**src/rtl/tile_pkg.sv**
```systemverilog
// Shared definitions for the 4x4 sliding-tile map controller.
// Latency: none (constants, types and pure combinational helpers).
// Backpressure: not applicable.
package tile_pkg;

   localparam int         GRID_DIM   = 4;
   localparam logic [1:0] GRID_MAX   = 2'(GRID_DIM - 1);
   localparam logic [3:0] BLANK_TILE = 4'd15;

   // Opcodes; the low two bits of the move opcodes double as the direction code.
   localparam logic [3:0] OP_NOP      = 4'd0;
   localparam logic [3:0] OP_CLEAR    = 4'd1;
   localparam logic [3:0] OP_SCRAMBLE = 4'd2;
   localparam logic [3:0] OP_UP       = 4'd4;
   localparam logic [3:0] OP_DOWN     = 4'd5;
   localparam logic [3:0] OP_LEFT     = 4'd6;
   localparam logic [3:0] OP_RIGHT    = 4'd7;

   typedef enum logic [2:0] {
      ST_IDLE,
      ST_CLEAR,
      ST_SCRAMBLE,
      ST_MOVE,
      ST_CHECK
   } state_t;

   typedef enum logic [1:0] {
      DIR_UP    = 2'b00,
      DIR_DOWN  = 2'b01,
      DIR_LEFT  = 2'b10,
      DIR_RIGHT = 2'b11
   } dir_t;

   typedef struct packed {
      logic       legal;
      logic [3:0] target;
   } nbr_t;

   function automatic logic is_valid_op(input logic [3:0] op);
      logic ok;
      case (op)
         OP_NOP:                             ok = 1'b0;
         OP_CLEAR, OP_SCRAMBLE:              ok = 1'b1;
         OP_UP, OP_DOWN, OP_LEFT, OP_RIGHT:  ok = 1'b1;
         default:                            ok = 1'b0;
      endcase
      return ok;
   endfunction

   // Neighbour of a {row,col} position in the given direction; legal=0 off-grid.
   function automatic nbr_t neighbour(input logic [3:0] pos, input dir_t dir);
      nbr_t       n;
      logic [1:0] row;
      logic [1:0] col;
      row      = pos[3:2];
      col      = pos[1:0];
      n.legal  = 1'b0;
      n.target = pos;
      case (dir)
         DIR_UP:    if (row != 2'd0)    begin n.legal = 1'b1; n.target = {row - 2'd1, col}; end
         DIR_DOWN:  if (row != GRID_MAX) begin n.legal = 1'b1; n.target = {row + 2'd1, col}; end
         DIR_LEFT:  if (col != 2'd0)    begin n.legal = 1'b1; n.target = {row, col - 2'd1}; end
         DIR_RIGHT: if (col != GRID_MAX) begin n.legal = 1'b1; n.target = {row, col + 2'd1}; end
         default:   n.legal = 1'b0;
      endcase
      return n;
   endfunction

endpackage

```
**src/rtl/tile_map_ctrl_if.sv**
```systemverilog
// Command/lookup/status bundle between the board/display side and tile_map_ctrl.
// Latency: none (wires only).
// Backpressure: none; busy tells the issuer that further set edges are dropped.
// Ports: instruction/set command, rd_pos lookup in; rd_src, blank_pos, busy,
//        solved, move_count out of the controller.
interface tile_map_ctrl_if;
   logic [3:0] instruction;
   logic       set;
   logic [3:0] rd_pos;
   logic [3:0] rd_src;
   logic [3:0] blank_pos;
   logic       busy;
   logic       solved;
   logic [9:0] move_count;

   modport master (
      output instruction, set, rd_pos,
      input  rd_src, blank_pos, busy, solved, move_count
   );

   modport slave (
      input  instruction, set, rd_pos,
      output rd_src, blank_pos, busy, solved, move_count
   );
endinterface

```
**src/rtl/tile_lfsr16.sv**
```systemverilog
// Free-running 16-bit Fibonacci LFSR (shift left, taps 15,13,12,10).
// Latency: advances every clock, including while the controller is idle.
// Backpressure: none.
// Ports: i_clk, i_rst (sync, active high, loads SEED), o_lfsr current state.
module tile_lfsr16 #(
   parameter logic [15:0] SEED = 16'hACE1
) (
   input  logic        i_clk,
   input  logic        i_rst,
   output logic [15:0] o_lfsr
);

   logic [15:0] r_lfsr;
   logic        w_fb;

   assign w_fb   = r_lfsr[15] ^ r_lfsr[13] ^ r_lfsr[12] ^ r_lfsr[10];
   assign o_lfsr = r_lfsr;

   always_ff @(posedge i_clk) begin
      if (i_rst) begin
         r_lfsr <= SEED;
      end else begin
         r_lfsr <= {r_lfsr[14:0], w_fb};
      end
   end

endmodule

```
**src/rtl/tile_map_ctrl.sv**
```systemverilog
// 4x4 sliding-tile permutation table with clear/scramble/move commands.
// Latency: rd_src 1 cycle; set edge to busy low: move 18, clear 33, scramble SCRAMBLE_MOVES+17.
// Backpressure: none; set edges arriving while busy are dropped, not queued.
// Ports: sysclk, reset (sync, active high), bus (slave side of tile_map_ctrl_if).
module tile_map_ctrl #(
   parameter int          SCRAMBLE_MOVES = 64,
   parameter logic [15:0] LFSR_SEED      = 16'hACE1
) (
   input  logic            sysclk,
   input  logic            reset,
   tile_map_ctrl_if.slave  bus
);
   import tile_pkg::*;

   logic [3:0]  r_map [16];
   logic [3:0]  r_blank;
   logic [3:0]  r_rd_src;
   logic        r_busy;
   logic        r_solved;
   logic [9:0]  r_move_cnt;
   logic        r_set_q;
   state_t      r_state;
   logic [9:0]  r_cnt;
   dir_t        r_dir;
   logic        r_acc;

   state_t      w_next_state;
   logic        w_edge;
   logic        w_accept;
   dir_t        w_dir_sel;
   nbr_t        w_nbr;
   logic        w_last16;
   logic        w_scr_last;
   logic        w_chk_ok;
   logic        w_acc_in;
   logic [15:0] w_lfsr;
   logic        w_unused_lfsr;

   tile_lfsr16 #(.SEED(LFSR_SEED)) u_lfsr (
      .i_clk  (sysclk),
      .i_rst  (reset),
      .o_lfsr (w_lfsr)
   );

   assign w_unused_lfsr = ^w_lfsr[15:2];

   assign bus.rd_src     = r_rd_src;
   assign bus.blank_pos  = r_blank;
   assign bus.busy       = r_busy;
   assign bus.solved     = r_solved;
   assign bus.move_count = r_move_cnt;

   always_comb begin
      w_edge = bus.set & ~r_set_q;
      // r_busy trails the state by one cycle, so it also guards the cycle
      // right after CHECK returns to IDLE.
      w_accept   = w_edge && (r_state == ST_IDLE) && !r_busy && is_valid_op(bus.instruction);
      // Scramble draws its direction from the LFSR; a user move uses the latched one.
      w_dir_sel  = (r_state == ST_SCRAMBLE) ? dir_t'(w_lfsr[1:0]) : r_dir;
      w_nbr      = neighbour(r_blank, w_dir_sel);
      w_last16   = (r_cnt[3:0] == 4'd15);
      w_scr_last = (r_cnt == 10'(SCRAMBLE_MOVES - 1));
      w_chk_ok   = (r_map[r_cnt[3:0]] == r_cnt[3:0]);
      w_acc_in   = (r_cnt == 10'd0) ? 1'b1 : r_acc;

      w_next_state = r_state;
      case (r_state)
         ST_IDLE: begin
            if (w_accept) begin
               case (bus.instruction)
                  OP_CLEAR:    w_next_state = ST_CLEAR;
                  OP_SCRAMBLE: w_next_state = ST_SCRAMBLE;
                  default:     w_next_state = ST_MOVE;
               endcase
            end
         end
         ST_CLEAR:    if (w_last16)   w_next_state = ST_CHECK;
         ST_SCRAMBLE: if (w_scr_last) w_next_state = ST_CHECK;
         ST_MOVE:     w_next_state = ST_CHECK;
         ST_CHECK:    if (w_last16)   w_next_state = ST_IDLE;
         default:     w_next_state = ST_IDLE;
      endcase
   end

   always_ff @(posedge sysclk) begin
      if (reset) begin
         for (int i = 0; i < 16; i++) r_map[i] <= 4'(i);
         r_blank    <= BLANK_TILE;
         r_rd_src   <= 4'd0;
         r_busy     <= 1'b0;
         r_solved   <= 1'b1;
         r_move_cnt <= 10'd0;
         r_set_q    <= 1'b0;
         r_state    <= ST_IDLE;
         r_cnt      <= 10'd0;
         r_dir      <= DIR_UP;
         r_acc      <= 1'b1;
      end else begin
         r_set_q  <= bus.set;
         r_state  <= w_next_state;
         r_busy   <= (r_state != ST_IDLE);
         // Reads the pre-swap contents when a swap lands in the same cycle.
         r_rd_src <= r_map[bus.rd_pos];

         // Per-state cycle index restarts on every state change.
         if (w_next_state != r_state) begin
            r_cnt <= 10'd0;
         end else if (r_state != ST_IDLE) begin
            r_cnt <= r_cnt + 10'd1;
         end

         if (w_accept) r_dir <= dir_t'(bus.instruction[1:0]);

         case (r_state)
            ST_CLEAR: begin
               r_map[r_cnt[3:0]] <= r_cnt[3:0];
               if (w_last16) begin
                  r_blank    <= BLANK_TILE;
                  r_move_cnt <= 10'd0;
               end
            end
            ST_SCRAMBLE: begin
               if (w_nbr.legal) begin
                  r_map[r_blank]      <= r_map[w_nbr.target];
                  r_map[w_nbr.target] <= r_map[r_blank];
                  r_blank             <= w_nbr.target;
               end
               if (w_scr_last) r_move_cnt <= 10'd0;
            end
            ST_MOVE: begin
               if (w_nbr.legal) begin
                  r_map[r_blank]      <= r_map[w_nbr.target];
                  r_map[w_nbr.target] <= r_map[r_blank];
                  r_blank             <= w_nbr.target;
                  if (r_move_cnt != 10'h3FF) r_move_cnt <= r_move_cnt + 10'd1;
               end
            end
            ST_CHECK: begin
               r_acc <= w_acc_in & w_chk_ok;
               if (w_last16) r_solved <= w_acc_in & w_chk_ok;
            end
            default: ;
         endcase
      end
   end

endmodule

```
**src/flat_wrapper.sv**
```systemverilog
// flat-port wrapper written by rule: the top's interface ports become plain ports
module tile_map_ctrl_flat import tile_pkg::*;
#(
   parameter int          SCRAMBLE_MOVES = 64,
   parameter logic [15:0] LFSR_SEED      = 16'hACE1
)
  (sysclk, reset, bus_instruction, bus_set, bus_rd_pos, bus_rd_src, bus_blank_pos, bus_busy, bus_solved, bus_move_count);
  tile_map_ctrl_if bus_i ();
  input  logic sysclk;
  input  logic reset;
  input wire logic [$bits(bus_i.instruction)-1:0] bus_instruction;
  input wire logic [$bits(bus_i.set)-1:0] bus_set;
  input wire logic [$bits(bus_i.rd_pos)-1:0] bus_rd_pos;
  output wire logic [$bits(bus_i.rd_src)-1:0] bus_rd_src;
  output wire logic [$bits(bus_i.blank_pos)-1:0] bus_blank_pos;
  output wire logic [$bits(bus_i.busy)-1:0] bus_busy;
  output wire logic [$bits(bus_i.solved)-1:0] bus_solved;
  output wire logic [$bits(bus_i.move_count)-1:0] bus_move_count;
  assign bus_i.instruction = bus_instruction;
  assign bus_i.set = bus_set;
  assign bus_i.rd_pos = bus_rd_pos;
  assign bus_rd_src = bus_i.rd_src;
  assign bus_blank_pos = bus_i.blank_pos;
  assign bus_busy = bus_i.busy;
  assign bus_solved = bus_i.solved;
  assign bus_move_count = bus_i.move_count;
  tile_map_ctrl #(.SCRAMBLE_MOVES(SCRAMBLE_MOVES), .LFSR_SEED(LFSR_SEED)) u_core (.sysclk(sysclk), .reset(reset), .bus(bus_i));
endmodule
```
**config.mk**
```make
export PLATFORM = asap7
export DESIGN_NAME = tile_map_ctrl_flat
export DESIGN_NICKNAME = d
export VERILOG_FILES = /design/src/rtl/tile_pkg.sv /design/src/rtl/tile_map_ctrl_if.sv /design/src/rtl/tile_lfsr16.sv /design/src/rtl/tile_map_ctrl.sv /design/src/flat_wrapper.sv
export SDC_FILE = /design/constraint.sdc
export NUM_CORES = 1
export LEC_CHECK = 0
export ABC_AREA = 0
export BUFFER_PORTS_ARGS = -buffer_cell BUFx2_ASAP7_75t_R
export CAP_MARGIN = 10
export CELL_PAD_IN_SITES_DETAIL_PLACEMENT = 1
export CELL_PAD_IN_SITES_GLOBAL_PLACEMENT = 2
export CORE_ASPECT_RATIO = 1.25
export CORE_UTILIZATION = 42
export CORNER = TC
export CTS_BUF_LIST = BUFx4_ASAP7_75t_R
export DETAILED_ROUTE_END_ITERATION = 8
export GPL_ROUTABILITY_DRIVEN = 0
export PLACE_DENSITY_LB_ADDON = 0.2
export SLEW_MARGIN = 15
export SYNTH_ARGS = -nofsm -noshare
export SYNTH_HDL_FRONTEND = slang
export SYNTH_SLANG_ARGS = --single-unit
```
**constraint.sdc**
```tcl
# times in ps, capacitances in fF
create_clock -name sysclk -period 440 [get_ports sysclk]
set_clock_uncertainty 10 [all_clocks]
set_input_delay 44 -clock sysclk [delete_from_list [all_inputs] [get_ports sysclk]]
set_output_delay 44 -clock sysclk [all_outputs]
set_load 0.5 [all_outputs]
```
======== Word-level counts from Yosys, hierarchy flattened ========
Memory sizes are Yosys's and may differ from the RTL's. A register that Yosys moved wholly into a read port is not among the register bits.
Cells that the tools add are included.
W data, S select, Z words.
storage, ports and cells
  bits in registers ....................... 49
  RAM bits ................................ 64
  input port bits ......................... 11
  logic and storage cells ................. 120
  memories ................................ 1
cells by class
  $add $sub $neg .......................... 6
  eq/ne operators ......................... 25
  mux-type cells .......................... 49
  bitwise gates (word level) .............. 8
  reductions and logical operators ........ 21
memory list
  memory        words  width  read ports  clocked after Yosys merged registers in  wr ports  line                 RTL
  u_core.r_map  16     4      4           3                                        16        tile_map_ctrl.sv:15  logic [3:0] r_map [16];
operators by type and width
  cell                     number
  $mux W4                  14
  $mux W10                 4
  $pmux W10 S3             1
  $add A10 B1 Y10 const B  2
  $mux W5                  4
  $pmux W5 S4              1
  $mux W1                  17
  $eq A4 B3 Y1 const B     4
  $pmux W3 S5              1
  $mux W3                  4
  $reduce_or A4 Y1         3
  $eq A10 B6 Y1 const B    1
  $logic_not A10 Y1        1
  $ne A10 B10 Y1 const B   1
  $ne A2 B1 Y1 const B     5
  $pmux W4 S2              1
  $eq A3 B2 Y1 const B     2
  $reduce_bool A2 Y1       3
  $reduce_bool A3 Y1       2
  $reduce_or A6 Y1         1
  $reduce_and A5 Y1        1
  $add A2 B1 Y2 const B    2
  $eq A2 B2 Y1 const B     2
  $eq A4 B1 Y1 const B     1
  22 further kinds         31

======== Longest topological paths before layout ========
Gate-level depths: netlist (run 1).
  depth in word-level cells ............... 11
  depth in mapped cells ................... 12
  mapped depth without buffers ............ 8

======== By module ========
A second synthesis (run 1) with hierarchy kept.
unflattened totals
  cell total of the unflattened synthesis .. 1208
  area total of the unflattened synthesis .. 142.388 µm²
modules (own cells, without submodules)
  module         instances  cells an instance  area an instance (µm²)
  tile_map_ctrl  1          1155               134.821
  tile_lfsr16    1          53                 7.567

======== Worst setup path before layout (run 1) ========
Ideal clock, no wire load.
  path kind ............................... register to register
  start point ............................. register u_core.r_state[0]
  end point ............................... memory u_core.r_map[2][3]
  arrival ................................. 387.9 ps
  required time ........................... 409.4 ps
  slack ................................... 21.4 ps
  stages on the path, launching flop included .. 10
  path buffers ............................ 1
  period minus slack after synthesis ...... 418.6 ps
  cells stage by stage .................... DFFHQNx1 -> INVx1 -> OR4x2 -> AND2x2 -> AO221x1 -> BUFx4f -> OR4x1 -> AND4x1 -> AOI221x1 -> AO221x1
RTL lines
  what                      line                  RTL
  start: declaration        tile_map_ctrl.sv:22   state_t r_state;
  start signal: assignment  tile_map_ctrl.sv:100  r_state <= w_next_state;
  end: declaration          tile_map_ctrl.sv:15

==> results of run 1 <==
## critical path: stages, from the launching register on
cell      delay (ps)
DFFHQNx2          75
INVx3             26
AND5x1            47
AO211x2           35
BUFx6f            26
AND3x1            36
OR4x1             20
AND4x1            42
AOI221x1          35
BUFx3             32
AO221x1           32
## routing by layer
metal | share of wire [%] | vias to the layer above
M1 | - | 4587
M2 | 35 | 6987
M3 | 54 | 725
M4 | 7.8 | 86
M5 | 3.3 | 0
M6 | 0 | 0
M7 | 0 | -
## flip-flops by register name, indices dropped and copies added (netlist names), named ones only
register / flops
u_core.bus.rd_src: 4
u_core.r_dir: 2
u_core.r_cnt: 10
u_core.r_acc: 1
u_core.bus.busy: 1
u_core.r_map: 64
u_core.bus.solved: 1
u_core.u_lfsr.o_lfsr: 16
u_core.r_set_q: 1
u_core.bus.move_count: 10
u_core.bus.blank_pos: 4
u_core.r_state: 3
## cell usage in the layout (no fill, tap or decap), types with 6 or more instances in the layout
cell / count
NAND2x1: 137
DFFHQNx1: 122
INVx1: 110
OA211x2: 110
OR3x1: 82
BUFx3: 77
AND3x1: 69
AO21x1: 62
AND2x2: 53
OR4x1: 44
AND4x1: 43
OA21x2: 43
NOR2x1: 36
BUFx2: 36
AO221x1: 27
BUFx6f: 18
AOI22x1: 17
BUFx4: 17
OR2x2: 13
AO22x1: 13
AOI221x1: 12
OAI21x1: 11
AOI21x1: 11
OA222x2: 11
OR5x1: 10
OA31x2: 10
XNOR2x2: 7
AO31x2: 6
## cell type report
class	count	area share (%)
flip-flops and latches	125	23.53
multi-input cells	876	60.65
repair buffers	132	7.801
clock inverters	15	0.7989
well taps	150	2.820
clock buffers	17	1.119
inverters	114	3.280
## report_power, final
part           total [uW]  leakage (uW)  internal, uW  switching [uW]
combinational         249         0.127           103             146
sequential            354        0.0274           346            8.48
clock                 228       0.00344          84.0             144
## cells by family after synthesis
| family | Yosys count | share of synthesized area [%] |
|---|---|---|
| XOR/XNOR | 11 | 1.238 |
| AND/OR/NAND/NOR | 514 | 33.39 |
| flip-flops | 125 | 25.58 |
| buffers and inverters | 213 | 8.808 |
| AO/OA/AOI/OAI | 349 | 30.99 |
## stage by stage
stage	setup slack [ps]	cells	power, uW	area (um^2)
6_report	4.043	1429	831.0	155.1
5_1_grt	-1.464	1429	852.4	155.1
4_1_cts	1.190	1417	821.9	153.6
3_5_place_dp	-6.743	1375	603.4	149.5
3_3_place_gp	-6.590	1375	603.0	149.5
2_1_floorplan	21.41	1212	553.2	142.5
## timing repair
item | 4_1_cts | 5_1_grt
cloned | 1 | 1
hold endpoints to repair | 4 | 2
setup endpoints to repair | 28 | 46
hold buffers | 5 | 1
resized for setup | 3 | 15
pin swaps | 3 | 9
setup buffers | 4 | 10
## final timing paths
kind                            slack (ps)                          startpoint  cells after the start                                 end
worst max register to register           4        u_core.r_state[1]$_SDFF_PP0_                     10        u_core.r_map[2][0]$_DFFE_PP_
worst max-delay path                     4        u_core.r_state[1]$_SDFF_PP0_                     10        u_core.r_map[2][0]$_DFFE_PP_
worst min register to register          34  u_core.u_lfsr.o_lfsr[5]$_SDFF_PP1_                      1  u_core.u_lfsr.o_lfsr[6]$_SDFF_PP1_
worst min-delay path                     9                  bus_instruction[1]                      3        u_core.r_dir[1]$_SDFFE_PP0P_
==> summary.md, run 1 <==
| Metric | Value |
|---|---|
| Fraction of registers with async set/reset | `0%` |
| Setup TNS | `0 ps` |
| Run status | `complete, no violations` |
| Via/cell ratio | `8.667` |
| GR M2 Demand/Resource | `27.99%` |
| FF/Latch Area | `36.49 um^2` |
| Die area | `417.5 um^2` |
| Cell variety after synth | `44` |
| M3 wire length | `2560 um` |
| Floorplan row count | `75` |
| Post-synth top cells | `138 x NAND2x1, 125 x DFFHQNx1, 112 x INVx1` |
| Final wirelength | `4778 um` |
| Pwr Density | `5357 nW/um^2` |
| Worst-margin pin slew | `210.5 ps` |
| Die Ht | `22.60 um` |
| Post-synthesis cell area | `142.5 um^2` |
| Detail Route Antenna Nets | `0` |
| Total gr overflow | `0` |
| Dominant cell type by area after synthesis | `DFFHQNx1` |
| Drt drc | `0` |
| Hold crit path type | `in2reg` |
| TritonCTS clock tree | `built` |
| Max-cap violation count | `0` |
| Worst Path Max Fanout | `22` |
| Post-synthesis register bit count | `125` |
| Detailed Route Iter0 Violations | `383` |
| Hold WS | `8.633 ps` |
| Clock Tree Root | `BUFx4` |
| Sequential element share of the synthesized area | `25.58%` |
| Overall Global Routing Usage | `13.54%` |
| Via count | `12390` |
| Largest net degree at the start of global routing | `43` |
| Starting density of the core | `42.87%` |
| FMAX | `2.294 GHz` |
| Routing usage on M4 | `2.726%` |
| Vias in the first global route | `11020` |
| Syn_nets | `1223` |
| Core area | `332.4 um^2` |
| Slew margin rel. | `34.21%` |
| Area growth syn-to-layout | `8.840%` |
| M4 WL | `372 um` |
| Filler cells | `2296` |
| GRT M3 Usage | `30.73%` |
| Final Hold Fails | `0` |
| RSZ-0062 raised after global routing | `yes` |
| CP required | `503 ps` |
| Ratio of cells with drive above 1 in the final layout | `35.65%` |
| Antenna diodes | `0` |
| Final core occ | `46.66%` |
| Minimum clock period | `436.0 ps` |
| Tcrit/Tclk final | `99.08%` |
| Final setup viols | `0` |
| Most frequent cell after synthesis | `NAND2x1` |
| Boundary pin count | `31` |
| First-pass GRT wire length | `6786 um` |
| Worst setup SP type | `flip-flop` |
| Top cells by area, synth | `DFFHQNx1 26%, OA211x2 9.0%, NAND2x1 8.5%` |
| Worst vdd rail ir drop | `1790 uV` |
| Synth warnings | `1` |
| Wire length on M2 | `1684 um` |
| Worst-path clk slew | `24 ps` |
| WL/cell | `3.344 um` |
| Die W | `18.48 um` |
| Clock Path Buffers | `2` |
| Synthesized instance count | `1212` |
| CP Data Arrival Time | `499 ps` |
| TritonCTS buffer count | `17` |
| Endpoint type of the worst setup path | `flip-flop` |
| Area share of the largest cell type after synthesis | `25.58%` |
| Worst skew pair latency | `78 ps` |
| Port Buf Inserts | `30` |
| Clock Sinks | `125` |
| CP Class | `reg2reg` |
| Area of the multi-input gates | `94.08 um^2` |
| Gr busiest metal | `M3` |
| Max Slew Vio Count | `0` |
| Initial DRT Pass Iterations | `4` |
| Post-Syn Area per Cell | `0.1176 um^2` |
| Post-DP HPWL | `3661 um` |
| P_leak | `0.1577 uW` |
| Htree depth | `4` |
| Final net count | `1277` |
| Synth Flop Type | `DFFHQNx1` |
(Power assumes the default switching activity.)
==> run 2, diff against run 1 <==
- RECOVER_POWER: not set -> 25
==> run 2 against run 1 <==
  * Worst hold slack improved by 0.081 ps
  * Cell area barely moved
  * Utilization barely moved
  * Flip-flop and latch count did not move
  * Via count rose by 0.12%
  * Non-clock buffer count did not move
  * Register-to-register slack barely moved
  * Clock power barely moved
  * Power barely moved
  * Final cell count did not move
  * Combinational power barely moved
  * Highest routed layer unchanged
==> summary.md, run 2 (synthesized netlist as in run 1, its figures left out) <==
| Metric | Value |
|---|---|
| Run status | `complete, no violations` |
| Slew margin rel. | `34.21% (about the same)` |
| Post-DP HPWL | `3661 um (unchanged)` |
| Via/cell ratio | `8.677 (+0.12%)` |
| Overall Global Routing Usage | `13.54% (unchanged)` |
| Setup TNS | `0 ps (unchanged)` |
| Worst setup SP type | `flip-flop` |
| Max reg flops | `64 (unchanged)` |
| M4 WL | `372 um (unchanged)` |
| Core area | `332.4 um^2 (unchanged)` |
| Pwr Density | `5357 nW/um^2 (about the same)` |
| RSZ-0062 raised after global routing | `yes` |
| Max Slew Vio Count | `0 (unchanged)` |
| Final Hold Fails | `0 (unchanged)` |
| Endpoint type of the worst setup path | `flip-flop` |
| FMAX | `2.293 GHz (about the same)` |
| Antenna diodes | `0 (unchanged)` |
| Final setup viols | `0 (unchanged)` |
| CP Class | `reg2reg` |
| Most frequent cells in the layout | `137 x NAND2x1, 122 x DFFHQNx1, 110 x INVx1, 110 x OA211x2, 82 x OR3x1` |
| Detailed Route Iter0 Violations | `383 (unchanged)` |
| WL/cell | `3.344 um (unchanged)` |
| CP Data Arrival Time | `499 ps (about the same)` |
| Initial DRT Pass Iterations | `4 (unchanged)` |
| CP required | `503 ps (about the same)` |
| Highest metal used | `M5` |
| Total gr overflow | `0 (unchanged)` |
| Clock Sinks | `125 (unchanged)` |
| Tcrit/Tclk final | `99.10% (about the same)` |
| First-pass GRT wire length | `6786 um (unchanged)` |
| Hold crit path type | `in2reg` |
| Post-route setup slack | `3.955 ps (-0.08876 ps)` |
| Max-cap violation count | `0 (unchanged)` |
| Via count | `12400 (+0.12%)` |
| Largest net degree at the start of global routing | `43 (unchanged)` |
| Floorplan row count | `75 (unchanged)` |
| Worst Path Max Fanout | `22 (unchanged)` |
| Htree depth | `4 (unchanged)` |
| TritonCTS clock tree | `built` |
| Die area | `417.5 um^2 (unchanged)` |
| Boundary pin count | `31 (unchanged)` |
| Die Ht | `22.60 um (unchanged)` |
| Final wirelength | `4778 um (unchanged)` |
| Worst-margin pin slew | `210.5 ps (+0.002998 ps)` |
| Starting density of the core | `42.87% (unchanged)` |
| Clock Tree Root | `BUFx4` |
| Detail Route Antenna Nets | `0 (unchanged)` |
| Die W | `18.48 um (unchanged)` |
| Area growth syn-to-layout | `8.809% (about the same)` |
| Worst skew pair latency | `78 ps (about the same)` |
| M3 wire length | `2560 um (unchanged)` |
| Vias in the first global route | `11020 (unchanged)` |
| Drt drc | `0 (unchanged)` |
| Worst-path clk slew | `24 ps (about the same)` |
| Commonest non-fill, non-tap cell in the layout | `NAND2x1` |
| Worst vdd rail ir drop | `1790 uV (about the same)` |
| TritonCTS buffer count | `17 (unchanged)` |
| Clock Path Buffers | `2 (unchanged)` |
| Ratio of cells with drive above 1 in the final layout | `35.65% (unchanged)` |
| Biggest register | `u_core.r_map` |
| Placed Area | `149.5 um^2 (unchanged)` |
| P_leak | `0.1576 uW (about the same)` |
| Dpl ws | `-6.743 ps (unchanged)` |
| Final instance area | `155.1 um^2 (about the same)` |
| Final net count | `1277 (unchanged)` |
| Minimum clock period | `436.0 ps (+0.08876 ps)` |
| Port Buf Inserts | `30 (unchanged)` |
| Wire length on M2 | `1685 um (about the same)` |
## run 2: power by group
part | internal [uW] | leakage [uW] | switching [uW]
Combinational | 102 | 0.127 | 146
Clock | 84.0 | 0.00344 | 144
Sequential | 346 | 0.0274 | 8.46
## run 2: final cells by class
| cell class | instances | area [um^2] |
|---|---|---|
| Clock buffer | 17 | 1.735 |
| Clock inverter | 15 | 1.239 |
| Fill cell | 2294 | 177.4 |
| Inverter | 114 | 5.088 |
| Multi-Input combinational cell | 876 | 94.08 |
| Sequential cell | 125 | 36.49 |
| Tap cell | 150 | 4.374 |
| Timing Repair Buffer | 132 | 12.06 |
## run 2: final timing paths
check / start / to / slack (ps) / depth (start not counted)
worst max register to register: u_core.r_state[1]$_SDFF_PP0_ / u_core.r_map[2][0]$_DFFE_PP_ / 4 / 10
worst min register to register: u_core.u_lfsr.o_lfsr[5]$_SDFF_PP1_ / u_core.u_lfsr.o_lfsr[6]$_SDFF_PP1_ / 34 / 1
worst max-delay path: u_core.r_state[1]$_SDFF_PP0_ / u_core.r_map[2][0]$_DFFE_PP_ / 4 / 10
worst min-delay path: bus_instruction[1] / u_core.r_dir[1]$_SDFFE_PP0P_ / 9 / 3
## run 2: worst max-delay path, cell delays in order (launching register included)
cell	delay [ps]
DFFHQNx2	75
INVx3	26
AND5x1	47
AO211x2	35
BUFx6f	26
AND3x1	36
OR4x1	20
AND4x1	42
AOI221x1	35
BUFx3	32
AO221x1	32
## run 2: stage by stage
step           total power, uW  std cells  hold WS [ps]  utilization (%)
3_3_place_gp             603.0       1375         35.89            44.97
5_1_grt                  852.1       1429         1.823            46.65
4_1_cts                  821.9       1417         1.927            46.20
3_5_place_dp             603.4       1375         36.22            44.97
2_1_floorplan            553.2       1212         35.68                -
6_report                 830.7       1429         8.714            46.65
## run 2: repair_timing
action / CTS / global route
setup buffers: 4 / 10
endpoints found under the hold margin: 4 / 2
pin swaps: 3 / 9
endpoints found under the setup margin: 28 / 46
gates cloned: 1 / 1
resized for setup: 3 / 15
hold buffers: 5 / 1
## run 2: metal layers
| metal | vias to the layer above | global-route usage (%) |
|---|---|---|
| M6 | 0 | 0 |
| M7 | - | 0 |
| M3 | 726 | 30.73 |
| M5 | 0 | 3.615 |
| M4 | 89 | 2.726 |
| M2 | 6998 | 27.99 |
| M1 | 4587 | - |
